File: src/rtl/comet_uart_pkg.sv
// Shared constants and types for the COMET II memory-mapped UART transmitter.
// The PARITY state exists only when COMET_UART_PARITY_EN is defined.
package comet_uart_pkg;

    localparam logic [1:0] TXDATA_OFS  = 2'd0;
    localparam logic [1:0] STATUS_OFS  = 2'd1;
    localparam logic [1:0] DIVISOR_OFS = 2'd2;

    localparam int unsigned ST_BUSY_BIT  = 0;
    localparam int unsigned ST_EMPTY_BIT = 1;
    localparam int unsigned ST_FULL_BIT  = 2;
    localparam int unsigned ST_OVF_BIT   = 3;
    localparam int unsigned ST_CNT_LSB   = 8;
    localparam int unsigned ST_CNT_W     = 7;

    typedef enum logic [2:0] {
        S_IDLE   = 3'd0,
        S_START  = 3'd1,
        S_DATA   = 3'd2,
        S_STOP   = 3'd3
`ifdef COMET_UART_PARITY_EN
        ,
        S_PARITY = 3'd4
`endif
    } tx_state_e;

    // A programmed divisor of zero behaves as one cycle per bit.
    function automatic logic [15:0] eff_div(input logic [15:0] d);
        return (d == 16'd0) ? 16'd1 : d;
    endfunction

endpackage

File: src/rtl/comet_sync_fifo.sv
// Synchronous FIFO with registered full/empty/count and a combinational head read.
module comet_sync_fifo #(
    parameter int unsigned WIDTH = 8,
    parameter int unsigned DEPTH = 16
) (
    input  logic                     clk,
    input  logic                     rst_n,
    input  logic                     push_i,
    input  logic [WIDTH-1:0]         data_i,
    input  logic                     pop_i,
    output logic [WIDTH-1:0]         data_c,
    output logic                     full_o,
    output logic                     empty_o,
    output logic [$clog2(DEPTH):0]   count_o
);

    localparam int unsigned AW = $clog2(DEPTH);
    localparam int unsigned CW = AW + 1;

    logic [WIDTH-1:0] mem_q [DEPTH];
    logic [AW-1:0]    wptr_q, rptr_q;
    logic [CW-1:0]    count_q, count_d;
    logic             full_q, empty_q;
    logic             do_push, do_pop;

    // Full/empty are pre-edge: a push into a full FIFO is dropped even with a concurrent pop.
    assign do_push = push_i && !full_q;
    assign do_pop  = pop_i && !empty_q;
    assign count_d = count_q + CW'(do_push) - CW'(do_pop);

    always_ff @(posedge clk) begin
        if (do_push) begin
            mem_q[wptr_q] <= data_i;
        end
    end

    always_ff @(posedge clk or negedge rst_n) begin
        if (!rst_n) begin
            wptr_q  <= '0;
            rptr_q  <= '0;
            count_q <= '0;
            full_q  <= 1'b0;
            empty_q <= 1'b1;
        end else begin
            wptr_q  <= wptr_q + AW'(do_push);
            rptr_q  <= rptr_q + AW'(do_pop);
            count_q <= count_d;
            full_q  <= (count_d == CW'(DEPTH));
            empty_q <= (count_d == '0);
        end
    end

    assign data_c  = mem_q[rptr_q];
    assign full_o  = full_q;
    assign empty_o = empty_q;
    assign count_o = count_q;

endmodule

File: src/rtl/comet_mmio_uart_tx.sv
// COMET II bus responder: register window feeding a TX FIFO and an 8N1 serial engine.
// Define COMET_UART_PARITY_EN to insert an even-parity bit (8E1 framing).
module comet_mmio_uart_tx
    import comet_uart_pkg::*;
#(
    parameter logic [15:0] BASE_ADDR   = 16'hFF00,
    parameter int unsigned FIFO_DEPTH  = 16,
    parameter logic [15:0] DEFAULT_DIV = 16'd16
) (
    input  logic        mclk,
    input  logic        init,
    input  logic        re,
    input  logic [15:0] raddr,
    output logic [15:0] rdata,
    input  logic        we,
    input  logic [15:0] waddr,
    input  logic [15:0] wdata,
    output logic        txd,
    output logic        irq
);

    localparam int unsigned CNT_W = $clog2(FIFO_DEPTH) + 1;

    logic             rsel, wsel, push_req, div_wr, status_rd;
    logic             fifo_full, fifo_empty, fifo_pop;
    logic [7:0]       fifo_head;
    logic [CNT_W-1:0] fifo_count;

    tx_state_e   state_q, state_d;
    logic [15:0] cnt_q, cnt_d, fdiv_q, fdiv_d, div_q, div_d;
    logic [15:0] rdata_q, rdata_d, status_c;
    logic [7:0]  shift_q, shift_d;
    logic [2:0]  bit_q, bit_d;
    logic        txd_q, txd_d, irq_q, irq_d, ovf_q, ovf_d;
    logic        bit_done, load;
`ifdef COMET_UART_PARITY_EN
    logic        par_q, par_d;
`endif

    assign rsel      = (raddr[15:2] == BASE_ADDR[15:2]);
    assign wsel      = (waddr[15:2] == BASE_ADDR[15:2]);
    assign push_req  = we && wsel && (waddr[1:0] == TXDATA_OFS);
    assign div_wr    = we && wsel && (waddr[1:0] == DIVISOR_OFS);
    assign status_rd = re && rsel && (raddr[1:0] == STATUS_OFS);
    assign bit_done  = (cnt_q == 16'd0);

    comet_sync_fifo #(
        .WIDTH (8),
        .DEPTH (FIFO_DEPTH)
    ) u_fifo (
        .clk     (mclk),
        .rst_n   (init),
        .push_i  (push_req),
        .data_i  (wdata[7:0]),
        .pop_i   (fifo_pop),
        .data_c  (fifo_head),
        .full_o  (fifo_full),
        .empty_o (fifo_empty),
        .count_o (fifo_count)
    );

    // Register file, read mux and sticky overflow.
    always_comb begin
        status_c = '0;
        status_c[ST_BUSY_BIT]  = (state_q != S_IDLE);
        status_c[ST_EMPTY_BIT] = fifo_empty;
        status_c[ST_FULL_BIT]  = fifo_full;
        status_c[ST_OVF_BIT]   = ovf_q;
        status_c[ST_CNT_LSB +: ST_CNT_W] = ST_CNT_W'(fifo_count);

        rdata_d = rdata_q;
        if (re) begin
            rdata_d = '0;
            if (rsel) begin
                case (raddr[1:0])
                    STATUS_OFS:  rdata_d = status_c;
                    DIVISOR_OFS: rdata_d = div_q;
                    default:     rdata_d = '0;
                endcase
            end
        end

        // An overflow on the same edge as the clearing read wins.
        ovf_d = ovf_q;
        if (status_rd) ovf_d = 1'b0;
        if (push_req && fifo_full) ovf_d = 1'b1;

        div_d = div_wr ? wdata : div_q;
        irq_d = (state_q == S_IDLE) && fifo_empty;
    end

    // Transmit engine next-state; txd is registered from the next-state view.
    always_comb begin
        state_d  = state_q;
        cnt_d    = cnt_q;
        bit_d    = bit_q;
        shift_d  = shift_q;
        fdiv_d   = fdiv_q;
        fifo_pop = 1'b0;
        load     = 1'b0;
        txd_d    = 1'b1;
`ifdef COMET_UART_PARITY_EN
        par_d    = par_q;
`endif

        case (state_q)
            S_IDLE:  load = !fifo_empty;
            S_START: begin
                if (bit_done) begin
                    state_d = S_DATA;
                    bit_d   = 3'd0;
                end
            end
            S_DATA: begin
                if (bit_done) begin
                    shift_d = {1'b0, shift_q[7:1]};
                    bit_d   = bit_q + 3'd1;
                    if (bit_q == 3'd7) begin
`ifdef COMET_UART_PARITY_EN
                        state_d = S_PARITY;
`else
                        state_d = S_STOP;
`endif
                    end
                end
            end
`ifdef COMET_UART_PARITY_EN
            S_PARITY: if (bit_done) state_d = S_STOP;
`endif
            S_STOP: begin
                if (bit_done) begin
                    if (!fifo_empty) load = 1'b1;
                    else             state_d = S_IDLE;
                end
            end
            default: state_d = S_IDLE;
        endcase

        if (state_q != S_IDLE) begin
            cnt_d = bit_done ? (fdiv_q - 16'd1) : (cnt_q - 16'd1);
        end

        // Frame start: pop the byte and freeze the divisor for the whole frame.
        if (load) begin
            fifo_pop = 1'b1;
            state_d  = S_START;
            shift_d  = fifo_head;
            fdiv_d   = eff_div(div_q);
            cnt_d    = fdiv_d - 16'd1;
`ifdef COMET_UART_PARITY_EN
            par_d    = ^fifo_head;
`endif
        end

        case (state_d)
            S_START:  txd_d = 1'b0;
            S_DATA:   txd_d = shift_d[0];
`ifdef COMET_UART_PARITY_EN
            S_PARITY: txd_d = par_d;
`endif
            default:  txd_d = 1'b1;
        endcase
    end

    always_ff @(posedge mclk or negedge init) begin
        if (!init) begin
            state_q <= S_IDLE;
            cnt_q   <= '0;
            bit_q   <= '0;
            shift_q <= '0;
            fdiv_q  <= 16'd1;
            div_q   <= DEFAULT_DIV;
            rdata_q <= '0;
            ovf_q   <= 1'b0;
            txd_q   <= 1'b1;
            irq_q   <= 1'b1;
`ifdef COMET_UART_PARITY_EN
            par_q   <= 1'b0;
`endif
        end else begin
            state_q <= state_d;
            cnt_q   <= cnt_d;
            bit_q   <= bit_d;
            shift_q <= shift_d;
            fdiv_q  <= fdiv_d;
            div_q   <= div_d;
            rdata_q <= rdata_d;
            ovf_q   <= ovf_d;
            txd_q   <= txd_d;
            irq_q   <= irq_d;
`ifdef COMET_UART_PARITY_EN
            par_q   <= par_d;
`endif
        end
    end

    assign rdata = rdata_q;
    assign txd   = txd_q;
    assign irq   = irq_q;

endmodule

File: config.mk
export PLATFORM = ihp-sg13g2
export DESIGN_NAME = comet_mmio_uart_tx
export DESIGN_NICKNAME = d
export VERILOG_FILES = /design/src/rtl/comet_uart_pkg.sv /design/src/rtl/comet_sync_fifo.sv /design/src/rtl/comet_mmio_uart_tx.sv
export SDC_FILE = /design/constraint.sdc
export NUM_CORES = 1
export LEC_CHECK = 0
export BUFFER_PORTS_ARGS = -buffer_cell sg13g2_buf_2
export CORE_ASPECT_RATIO = 0.5
export CORE_MARGIN = 25
export CORE_UTILIZATION = 44
export CTS_CLUSTER_SIZE = 6
export DETAILED_ROUTE_END_ITERATION = 8
export PLACE_DENSITY_LB_ADDON = 0.12
export SETUP_SLACK_MARGIN = 0.2
export SYNTH_ARGS = -nofsm -noshare
export SYNTH_HDL_FRONTEND = slang
export SYNTH_SLANG_ARGS = --single-unit
File: constraint.sdc
create_clock -name mclk -period 2.6 [get_ports mclk]
set_clock_uncertainty 0.15 [all_clocks]
set_input_delay 0 -clock mclk [delete_from_list [all_inputs] [get_ports mclk]]
set_output_delay 0 -clock mclk [all_outputs]
set_load 0.02 [all_outputs]
==> run_results.csv, run 1 <==
group,metric,value,unit
clocking,cts_tree,"built",
flow_run,cap_violations,0,
synth,yosys_warnings,1,
place,gp_congestion,0.491,
run_status,status,"completed",
synth,synth_cells,898,
floorplanning,die_h,199,µm
power_and_ir_drop,peakVddDrop,6.30,mV
drt,wl_metal4,746,µm
worst_setup_path,worstPathArrival,2220,ps
worst_setup_path,worstSetupStartpointType,"input port",
place,dpl.hpwl,26700,µm
layout,fill_cells,2269,
sta,slew_headroom,82.2,%
global_route,grt_pass1_wl,55100,µm
clocking,cts_setup_buffers,0,
global_route,grt_pass1_vias,7741,
global_route,grt_usage,6.76,%
clocking,clk_pin_slew,20,ps
drt,dr_wl_metal3,16300,µm
floorplanning,start_util,44.7,%
sta,rsz0062_at_grt,"false",
layout,area_growth,21.2,%
sta,worstMarginPinSlew,447,ps
clocking,h-tree-depth,3,
drt,drt.antenna.violating_nets,0,
clocking,cts_buffers,47,
floorplanning,tapCellCount,0,
floorplanning,rows,39,
sta,tns,0,ps
synth,ys_seq_area_share,55.8,%
place,io_buffer_count,69,
drt,drt-metal2-wl,18900,µm
global_route,grt_max_degree,9,
synth,avgSynthCellArea,21.8,µm²
worst_setup_path,slowest_delay,430,ps
layout,insertedDiodeCount,0,
drt,drt-initial-drc-count,309,
power_and_ir_drop,powerDensity,431,nW/µm²
worst_setup_path,crit_family,"buffers and inverters",
drt,finalWirelength,35900,µm
clocking,cts_root_buf,"buf_16",
drt,maxUsedRoutingLayer,"Metal4",
sta,period_needed,2230,ps
drt,vias_per_cell,6.18,
sta,period_share,85.7,%
layout,final_cell_mix,"dfrbpq_1, mux2_1, tiehi",
sta,drv_slew,0,
sta,fmax,449,MHz
worst_setup_path,cp.buffers_inverters,4,
layout,stdcell_area,23800,µm²
worst_setup_path,crit_path_frequent_cell,"dlygate4sd3_1",
place,post-place-ws,502,ps
drt,dr.pass1.iters,4,
place,placedCellCount,1098,
synth,ys_seq_elements,223,
drt,routed-via-count,7276,
layout,finalNetCount,1227,
drt,wl_per_cell,30.5,µm
sta,setup_violations,0,
floorplanning,pin_count,70,
synth,synth_flop_cell,"dfrbpq_1",
sta,hold_violations,0,
layout,drive_gt1_share,11.8,%
worst_setup_path,crit_path_end_kind,"flip-flop",
floorplanning,die_area,69400,µm²
worst_setup_path,crit_path_cell_trace,"dlygate4sd3_1 > buf_2 > nand4_1 > dlygate4sd3_1 > nor4_2 > buf_1 > and2_1 > nand2_1 > or2_1 > mux2_1",
clocking,clock_latency,260,ps
synth,ys_types,37,
layout,layout_commonest_cell,"dfrbpq_1",
worst_setup_path,criticalPathCategory,"input port to flip-flop",
clocking,clock_path_buffers,3,
power_and_ir_drop,p_leak,1420,nW
global_route,grt-ovfl-total,0,
hold_path,hp-class,"input port to flip-flop",
worst_setup_path,slowest_stage,"dlygate4sd3_1",
sta,drv_fanout,0,
sta,worst_slack,371,ps
synth,synth_area,19600,µm²
layout,fin_cells,1177,
worst_setup_path,critPathMaxFanout,8,
global_route,antenna_found_initial,0,
drt,drc,0,
clocking,clock_sinks,223,
place,placed_area,21000,µm²
floorplanning,coreArea,43900,µm²
floorplanning,fp.dieW,348,µm
worst_setup_path,worst_ep_required_time,2590,ps
## report_power, final
group          total [mW]  internal, mW  switching [mW]
combinational        1.29         0.730           0.555
sequential           5.06          4.91           0.147
clock                3.90          2.74            1.16
total                10.2          8.38            1.86
## kinds of logic (layout without fill, tap and decap cells)
kind of cell | count (synthesis) | after routing | synth area share, %
XOR/XNOR | 27 | 27 | 2.00
buffers and inverters | 129 | 281 | 5.00
AND/OR/NAND/NOR | 210 | 210 | 9.57
flip-flops | 223 | 223 | 55.8
multiplexers | 191 | 191 | 21.8
other | 1 | 128 | 0.0370
AO/OA/AOI/OAI | 117 | 117 | 5.88
## Yosys cell counts, types with 2 or more instances
cell type  instances  area share (%)
mux4_1            40             7.8
or3_1              2            0.13
buf_4              3            0.22
nor4_2             6            0.67
a21oi_1           15            0.69
nor3_1            22             1.0
nor4_1             6            0.33
and2_1             6            0.28
a21o_1             2            0.13
or2_2              2            0.11
a22oi_1           38             2.1
nand2b_1          16            0.74
buf_8              4            0.48
buf_2             24             1.1
buf_1             50             1.9
nor2b_1           10            0.46
nor2_1            42             1.6
inv_1             48             1.3
dfrbpq_1         223              56
o21ai_1           59             2.7
nand2_1           60             2.2
nor2b_2            2            0.13
mux2_1           151              14
xnor2_1           21             1.6
xor2_1             6            0.44
or2_1              3            0.14
a221oi_1           2            0.15
nor3_2             2            0.17
nand3_1           18            0.83
nand4_1            8            0.44
## tightest hold or removal path: stages
cell,delay (ps)
buf_2,60
nand4_1,60
nor4_2,70
buf_1,140
xor2_1,80
## area by class of cell
| class | count | area, µm² | share of cell area (%) |
|---|---|---|---|
| clock buffer | 49 | 2220 | 9.36 |
| clock inverter | 2 | 16.3 | 0.0688 |
| inverter | 48 | 261 | 1.10 |
| multi-input combinational | 545 | 7690 | 32.4 |
| sequential | 223 | 10900 | 46.0 |
| tie | 128 | 929 | 3.91 |
| timing repair buffer | 182 | 1710 | 7.20 |
## path summary, 6_finish.rpt
path                                            startpoint                       endpoint  slack [ps]  cells after the start
max in group asynchronous                             init     u_fifo.wptr_q[1]$_DFF_PN0_        1320                      5
worst min-delay path                              waddr[8]     u_fifo.wptr_q[0]$_DFF_PN0_          40                      5
min in group asynchronous                             init          cnt_q[13]$_DFFE_PN0P_         170                      2
worst min register to register  u_fifo.rptr_q[3]$_DFF_PN0_     u_fifo.rptr_q[3]$_DFF_PN0_         130                      1
worst max register to register        state_q[0]$_DFF_PN0_          cnt_q[13]$_DFFE_PN0P_         450                      9
worst max-delay path                             waddr[12]  u_fifo.mem_q[15][7]$_DFFE_PP_         370                     10
## through the flow
stage	power (mW)	util [%]	hold slack (ps)
floorplan	6.12	-	-53.0
global placement	6.34	48.0	6.24
detailed placement	6.36	48.0	18.4
CTS	10.3	54.1	7.51
global route	10.5	54.1	61.0
finish	10.2	54.1	37.9
## routing by layer
metal,global-route usage (%),vias up
Metal5,0,-
Metal4,0.137,0
Metal3,11.3,110
Metal2,16.2,3347
Metal1,-,3819
## sequential cells by signal, summed over array words and instances, names as in the netlist
name and count:
state_q 2, txd 1, u_fifo.rptr_q 4, irq 1, ovf_q 1, u_fifo.empty_o 1, div_q 16, u_fifo.count_o 5
bit_q 3, shift_q 8, cnt_q 16, fdiv_q 16, u_fifo.wptr_q 4, u_fifo.mem_q 128, rdata 16, u_fifo.full_o 1
## timing repair
action,in CTS,in global routing
endpoints found under the hold margin,97,0
endpoints found under the setup margin,0,17
gates resized for setup,0,3
hold buffers,28,0
Power figures use the tool's default switching activity.
==> run 2: changes to the inputs <==
--- a/config.mk
+++ b/config.mk
@@ -5,11 +5,12 @@
 export SDC_FILE = /design/constraint.sdc
 export NUM_CORES = 1
 export LEC_CHECK = 0
+export ABC_AREA = 1
 export BUFFER_PORTS_ARGS = -buffer_cell sg13g2_buf_2
 export CORE_ASPECT_RATIO = 0.5
 export CORE_MARGIN = 25
 export CORE_UTILIZATION = 44
-export CTS_CLUSTER_SIZE = 6
+export CTS_CLUSTER_SIZE = 7
 export DETAILED_ROUTE_END_ITERATION = 8
 export PLACE_DENSITY_LB_ADDON = 0.12
 export SETUP_SLACK_MARGIN = 0.2
==> run 2 against run 1 <==
  * Routed wire length grew 12%
  * Clock-buffer cell count fell by 8
  * Cell count rose by 34%
  * Flip-flop and latch count stayed put
  * Setup slack worse by 52 ps
  * Utilization increased by 0.12 points
  * Non-clock buffer count is 47 higher
  * Total power increased by 2.1%
  * Synthesized cell count is 41% higher
  * Final area grew 0.23%
  * Global-route usage up 0.74 points
  * Critical endpoint is now cnt_q[15]$_DFFE_PN0P_
  * Highest routed layer unchanged
==> run_results.csv, run 2 <==
group,metric,value,unit
synth,ys_types,28,
global_route,grt_pass1_wl,62200,µm
synth,ys_seq_area_share,55.9,%
worst_setup_path,reg2reg_slack,320,ps
worst_setup_path,cp.buffers_inverters,1,
synth,synth_area,19500,µm²
drt,routed-via-count,9248,
sta,slew_headroom,84.2,%
worst_setup_path,critical_path_cell_count,17,
floorplanning,tapCellCount,0,
place,placed_area,21400,µm²
clocking,cts_root_buf,"buf_16",
run_status,status,"completed",
worst_setup_path,slowest_stage,"nand4_1",
global_route,grt_max_degree,9,
worst_setup_path,crit_path_cell_trace,"nor2_2 > nand2_1 > nor2_2 > nand3_1 > nand2_2 > nand2_2 > buf_2 > a21oi_2 > nand4_1 > nor3_2 > nand4_1 > nor3_2 > nand2_2 > nor2_2 > nand3_1 > nand3_1 > nand2_1",
synth,yosys-top-cells-area,"dfrbpq_1, nand2_1, o21ai_1",
worst_setup_path,worstSetupStartpointType,"flip-flop",
hold_path,hp-class,"input port to flip-flop",
floorplanning,fp.dieW,348,µm
floorplanning,die_h,199,µm
sta,period_share,87.7,%
power_and_ir_drop,p_leak,1380,nW
worst_setup_path,criticalPathCategory,"flip-flop to flip-flop",
floorplanning,start_util,44.6,%
drt,vias_per_cell,5.87,
synth,synth_top_cell_by_area,"dfrbpq_1",
sta,fmax,438,MHz
layout,finalNetCount,1629,
place,gp_congestion,0.492,
clocking,clock_path_buffers,3,
clocking,clock_latency,250,ps
synth,yosys_warnings,1,
synth,ys_top_cells_by_count,"nand2_1, dfrbpq_1, o21ai_1, nand3_1, inv_1",
place,dpl.hpwl,30700,µm
sta,tns,0,ps
clocking,clk_pin_slew,20,ps
worst_setup_path,worst_ep_required_time,2590,ps
synth,synth_cells,1262,
layout,area_growth,21.8,%
worst_setup_path,r2r-end,"cnt_q[15]$_DFFE_PN0P_",
layout,drive_gt1_share,8.95,%
worst_setup_path,worstPathArrival,2270,ps
sta,setup_violations,0,
layout,insertedDiodeCount,0,
sta,rsz0062_at_grt,"false",
synth,synthMostInstantiatedCell,"nand2_1",
sta,worstMarginPinSlew,397,ps
floorplanning,die_area,69300,µm²
clocking,cts_tree,"built",
worst_setup_path,critPathMaxFanout,8,
worst_setup_path,crit_start,"cnt_q[8]$_DFFE_PN0P_",
drt,drt.antenna.violating_nets,0,
clocking,cts_buffers,41,
place,io_buffer_count,69,
floorplanning,pin_count,70,
clocking,clock_sinks,223,
layout,fin_util,54.3,%
drt,drt-initial-drc-count,468,
power_and_ir_drop,peakVddDrop,10.4,mV
synth,ys_seq_elements,223,
global_route,grt_usage,7.49,%
global_route,grt_pass1_vias,9282,
worst_setup_path,reg2regPathDepth,17,
worst_setup_path,slowest_delay,200,ps
flow_run,cap_violations,0,
drt,dr.pass1.iters,4,
worst_setup_path,endpoint,"cnt_q[15]$_DFFE_PN0P_",
synth,synth_flop_cell,"dfrbpq_1",
layout,layout_commonest_cell,"nand2_1",
drt,drc,0,
layout,fill_cells,2458,
worst_setup_path,crit_path_end_kind,"flip-flop",
worst_setup_path,crit_family,"simple AND/OR/NAND/NOR gates",
power_and_ir_drop,powerDensity,439,nW/µm²
sta,period_needed,2280,ps
drt,finalWirelength,40200,µm
drt,wl_per_cell,25.5,µm
sta,hold_violations,0,
floorplanning,coreArea,43900,µm²
worst_setup_path,crit-reg2reg-launch,"cnt_q[8]$_DFFE_PN0P_",
global_route,antenna_found_initial,0,
clocking,h-tree-depth,3,
layout,final_cell_mix,"nand2_1, dfrbpq_1, o21ai_1",
floorplanning,rows,39,
sta,drv_slew,0,
layout,largest_register,"u_fifo.mem_q",
sta,drv_fanout,0,
layout,stdcell_area,23800,µm²
synth,avgSynthCellArea,15.5,µm²
global_route,grt-ovfl-total,0,
layout,largest_register_ffs,128,
synth,yosysTopAreaCellShare,55.9,%
-- run 2: cell count changes after synthesis, moves of 10 or more --
cell and change:
buf_2 -24, mux2_1 -143, inv_1 +52, nand2_1 +245, buf_1 +33, a22oi_1 -22
o21ai_1 +126, a21oi_1 +27, nand3_1 +124, nor3_1 -14, nor2_2 +10, a21o_1 +20
mux4_1 -40
-- run 2: cell families after synthesis --
group	share of synthesized area (%)
AO/OA/AOI/OAI	12.9
XOR/XNOR	1.26
buffers and inverters	5.98
flip-flops	55.9
multiplexers	0.743
other	0.0371
AND/OR/NAND/NOR	23.2
-- run 2: layout make-up --
cell class              count  area [µm²]  area share [%]
multi-input cells         853        7460            31.3
tie cells                 128         929            3.90
flip-flops and latches    223       10900            45.9
clock buffers              41        1860            7.81
inverters                 101         557            2.34
repair buffers            229        2070            8.70
clock inverters             1        5.44          0.0229
-- run 2: worst min path at each step --
stage	endpoint	startpoint	cells past startpoint
6_report	u_fifo.wptr_q[0]$_DFF_PN0_	waddr[0]	5
5_1_grt	u_fifo.wptr_q[0]$_DFF_PN0_	waddr[0]	5
4_1_cts	u_fifo.wptr_q[0]$_DFF_PN0_	waddr[0]	5
3_5_place_dp	div_q[4]$_DFFE_PN1P_	wdata[4]	2
3_3_place_gp	div_q[4]$_DFFE_PN1P_	wdata[4]	2
2_1_floorplan	div_q[4]$_DFFE_PN1P_	wdata[4]	1
-- run 2: power breakdown --
group | internal, mW | switching [mW]
Combinational | 0.668 | 1.25
Sequential | 5.02 | 0.125
Clock | 2.29 | 1.09
Total | 7.99 | 2.47
-- run 2: worst register-to-register path: cells and delay by family, from the launching register on --
family / cells / stage delay (ps)
AO/OA/AOI/OAI: 1 / 110
flip-flops: 1 / 190
buffers and inverters: 1 / 150
AND/OR/NAND/NOR: 15 / 1570
-- run 2: per-layer routing --
layer   track usage (%)  vias up  routed length (µm)
Metal1                -     4837                   -
Metal2             18.2     4247               21200
Metal3             12.3      164               17900
Metal4            0.174        0                1050
Metal5                0        -                   0
-- run 2: timing repair --
| item | 4_1_cts | 5_1_grt |
|---|---|---|
| setup buffers | 0 | 9 |
| gates resized for setup | 0 | 6 |
| setup endpoints to repair | 0 | 7 |
| hold endpoints to repair | 61 | 0 |
| hold buffers | 29 | 0 |
-- run 2: per-stage QoR --
stage	instances	hold slack, ps	power, mW	worst slack [ps]
global placement	1496	19.6	7.00	271
global route	1576	42.1	10.9	167
floorplan	1389	-68.3	6.40	581
detailed placement	1496	30.1	7.02	225
finish	1576	45.1	10.5	319
CTS	1567	4.56	10.4	214
==> run 3: changes to the inputs <==
--- a/config.mk
+++ b/config.mk
@@ -6,14 +6,15 @@
 export NUM_CORES = 1
 export LEC_CHECK = 0
 export ABC_AREA = 1
-export BUFFER_PORTS_ARGS = -buffer_cell sg13g2_buf_2
 export CORE_ASPECT_RATIO = 0.5
 export CORE_MARGIN = 25
 export CORE_UTILIZATION = 44
 export CTS_CLUSTER_SIZE = 7
 export DETAILED_ROUTE_END_ITERATION = 8
+export DONT_BUFFER_PORTS = 1
 export PLACE_DENSITY_LB_ADDON = 0.12
 export SETUP_SLACK_MARGIN = 0.2
+export SLEW_MARGIN = 20
 export SYNTH_ARGS = -nofsm -noshare
 export SYNTH_HDL_FRONTEND = slang
 export SYNTH_SLANG_ARGS = --single-unit
==> constraint.sdc (replaced) <==
create_clock -name mclk -period 2.12 [get_ports mclk]
set_clock_uncertainty 0.15 [all_clocks]
set_input_delay 0 -clock mclk [delete_from_list [all_inputs] [get_ports mclk]]
set_output_delay 0 -clock mclk [all_outputs]
set_load 0.02 [all_outputs]
==> run 3 against run 2 <==
  * The run now ends with fanout limit, setup timing unresolved
  * Clock power rose by 23%
  * Register-to-register slack got worse by 340 ps
  * First-iteration DRC count fell by 3.6%
  * Die area did not move
  * Final area rose by 1.3%
  * Fmax rose by 6.8%
==> run_results.csv, run 3 (synthesis results as in run 2) <==
group,metric,value,unit
layout,fin_util,54.9,%
floorplanning,tapCellCount,0,
worst_setup_path,critPathMaxFanout,7,
drt,dr_wl_metal3,18400,µm
worst_setup_path,crit_path_end_kind,"flip-flop",
drt,vias_per_cell,5.89,
worst_setup_path,crit-reg2reg-launch,"cnt_q[11]$_DFFE_PN0P_",
clocking,cts_buffers,41,
drt,drt-initial-drc-count,451,
sta,worstMarginPinSlew,359,ps
drt,wl_per_cell,26.7,µm
sta,period_needed,2140,ps
drt,finalWirelength,41800,µm
drt,dr.pass1.iters,5,
clocking,clock_latency,260,ps
sta,rsz0062_at_grt,"true",
drt,drc,0,
hold_path,hp-class,"input port to flip-flop",
sta,fmax,468,MHz
sta,period_share,101,%
global_route,grt_pass1_vias,9434,
clocking,clock_sinks,223,
place,gp_congestion,0.493,
sta,worst_slack,-16.2,ps
worst_setup_path,endpoint,"cnt_q[15]$_DFFE_PN0P_",
layout,stdcell_area,24100,µm²
global_route,grt_max_degree,96,
drt,wl_metal4,1010,µm
worst_setup_path,crit_start,"cnt_q[11]$_DFFE_PN0P_",
worst_setup_path,r2r-end,"cnt_q[15]$_DFFE_PN0P_",
floorplanning,rows,39,
sta,setup_violations,2,
floorplanning,start_util,44.6,%
layout,area.sequential,10900,µm²
worst_setup_path,worstPathArrival,2120,ps
sta,holdWs,56.7,ps
worst_setup_path,worst_ep_required_time,2100,ps
drt,routed-via-count,9231,
layout,fin_cells,1566,
clocking,clock_path_buffers,3,
hold_path,worstHoldPathCells,5,
power_and_ir_drop,peakVddDrop,16.8,mV
clocking,cts_root_buf,"buf_16",
place,placedCellCount,1430,
floorplanning,pin_count,70,
layout,multiInputGateArea,7590,µm²
floorplanning,die_h,199,µm
place,placed_area,20800,µm²
clocking,clk_pin_slew,20,ps
sta,drv_slew,0,
layout,fill_cells,2409,
layout,largest_register,"u_fifo.mem_q",
layout,largest_register_ffs,128,
global_route,grt_usage,7.89,%
place,io_buffer_count,0,
worst_setup_path,reg2reg_slack,-20,ps
run_status,violations,"fanout limit, setup timing",
drt,drt-metal2-wl,22400,µm
sta,drv_fanout,1,
clocking,cts_tree,"built",
sta,hold_violations,0,
place,dpl.hpwl,30900,µm
layout,insertedDiodeCount,0,
floorplanning,fp.dieW,348,µm
global_route,grt-ovfl-total,0,
layout,layout_commonest_cell,"nand2_1",
global_route,antenna_found_initial,0,
global_route,grt_pass1_wl,64700,µm
worst_setup_path,criticalPathCategory,"flip-flop to flip-flop",
layout,drive_gt1_share,9.00,%
floorplanning,coreArea,43900,µm²
power_and_ir_drop,powerDensity,546,nW/µm²
worst_setup_path,reg2regPathDepth,18,
floorplanning,die_area,69300,µm²
flow_run,cap_violations,0,
layout,finalNetCount,1619,
sta,slew_headroom,85.7,%
run_status,status,"finished with violations",
worst_setup_path,worstSetupStartpointType,"flip-flop",
drt,drt.antenna.violating_nets,0,
power_and_ir_drop,p_leak,1370,nW
clocking,h-tree-depth,3,
sta,tns,-32.4,ps
layout,area_growth,23.3,%
layout,final_cell_mix,"nand2_1, dfrbpq_1, o21ai_1",
-- run 3: cell types whose count changed in the layout (fill, tap and decap cells not counted), sizes merged --
cell,change
dlygate4sd3,+20
buf,-30
-- run 3: layer usage --
metal | part of all wire, % | GRT usage [%] | up-vias
Metal5 | 0 | 0 | -
Metal3 | 44 | 12.6 | 164
Metal4 | 2.4 | 0.118 | 0
Metal1 | - | - | 4825
Metal2 | 54 | 19.6 | 4242
-- run 3: worst max-delay path, stage by stage, from the launching register on --
cell and delay (ps):
dfrbpq_2 180, nor2_2 60, nand2_2 70, nor2_2 80
nand3_1 110, nand2_2 50, nand2_2 120, nand2_2 60
nand2_2 60, nor2_2 70, nand4_1 180, nor3_2 120
nand4_1 170, nor3_2 140, nand2_2 90, nor2_2 90
nand3_1 90, nand3_1 60, nand2_1 70
-- run 3: worst min-delay path by stage --
stage	start	to	slack, ps
after floorplan	wdata[4]	div_q[4]$_DFFE_PN1P_	-70
after global placement	wdata[4]	div_q[4]$_DFFE_PN1P_	-60
after detailed placement	wdata[4]	div_q[4]$_DFFE_PN1P_	-40
after CTS	init	fdiv_q[13]$_DFFE_PN0P_	-300
after global routing	raddr[15]	rdata[6]$_DFFE_PN0P_	70
final	raddr[12]	rdata[5]$_DFFE_PN0P_	60
-- run 3: where the power goes --
group	internal (mW)	switching, mW
clock network	2.81	1.34
registers	6.18	0.173
logic	0.999	1.66
total	9.99	3.17
-- run 3: repair_timing --
action                     CTS  global route
hold endpoints to repair   168            95
setup buffers               27            17
hold buffers                48             2
setup endpoints to repair   13            68
gates resized for setup     28            42
pin swaps                   19            26
-- run 3: layout make-up --
cell class	count	share of cell area [%]
Timing Repair Buffer	219	9.10
Tie cell	128	3.85
Clock inverter	1	0.0226
Sequential cell	223	45.4
Multi-Input combinational cell	853	31.5
Inverter	101	2.40
Clock buffer	41	7.72
-- run 3: per-stage QoR --
stage	setup WS [ps]	power [mW]
after global placement	32.7	8.61
after global routing	-208	13.7
after CTS	8.38	13.0
after detailed placement	-85.7	8.65
final	-16.2	13.2
after floorplan	101	7.85
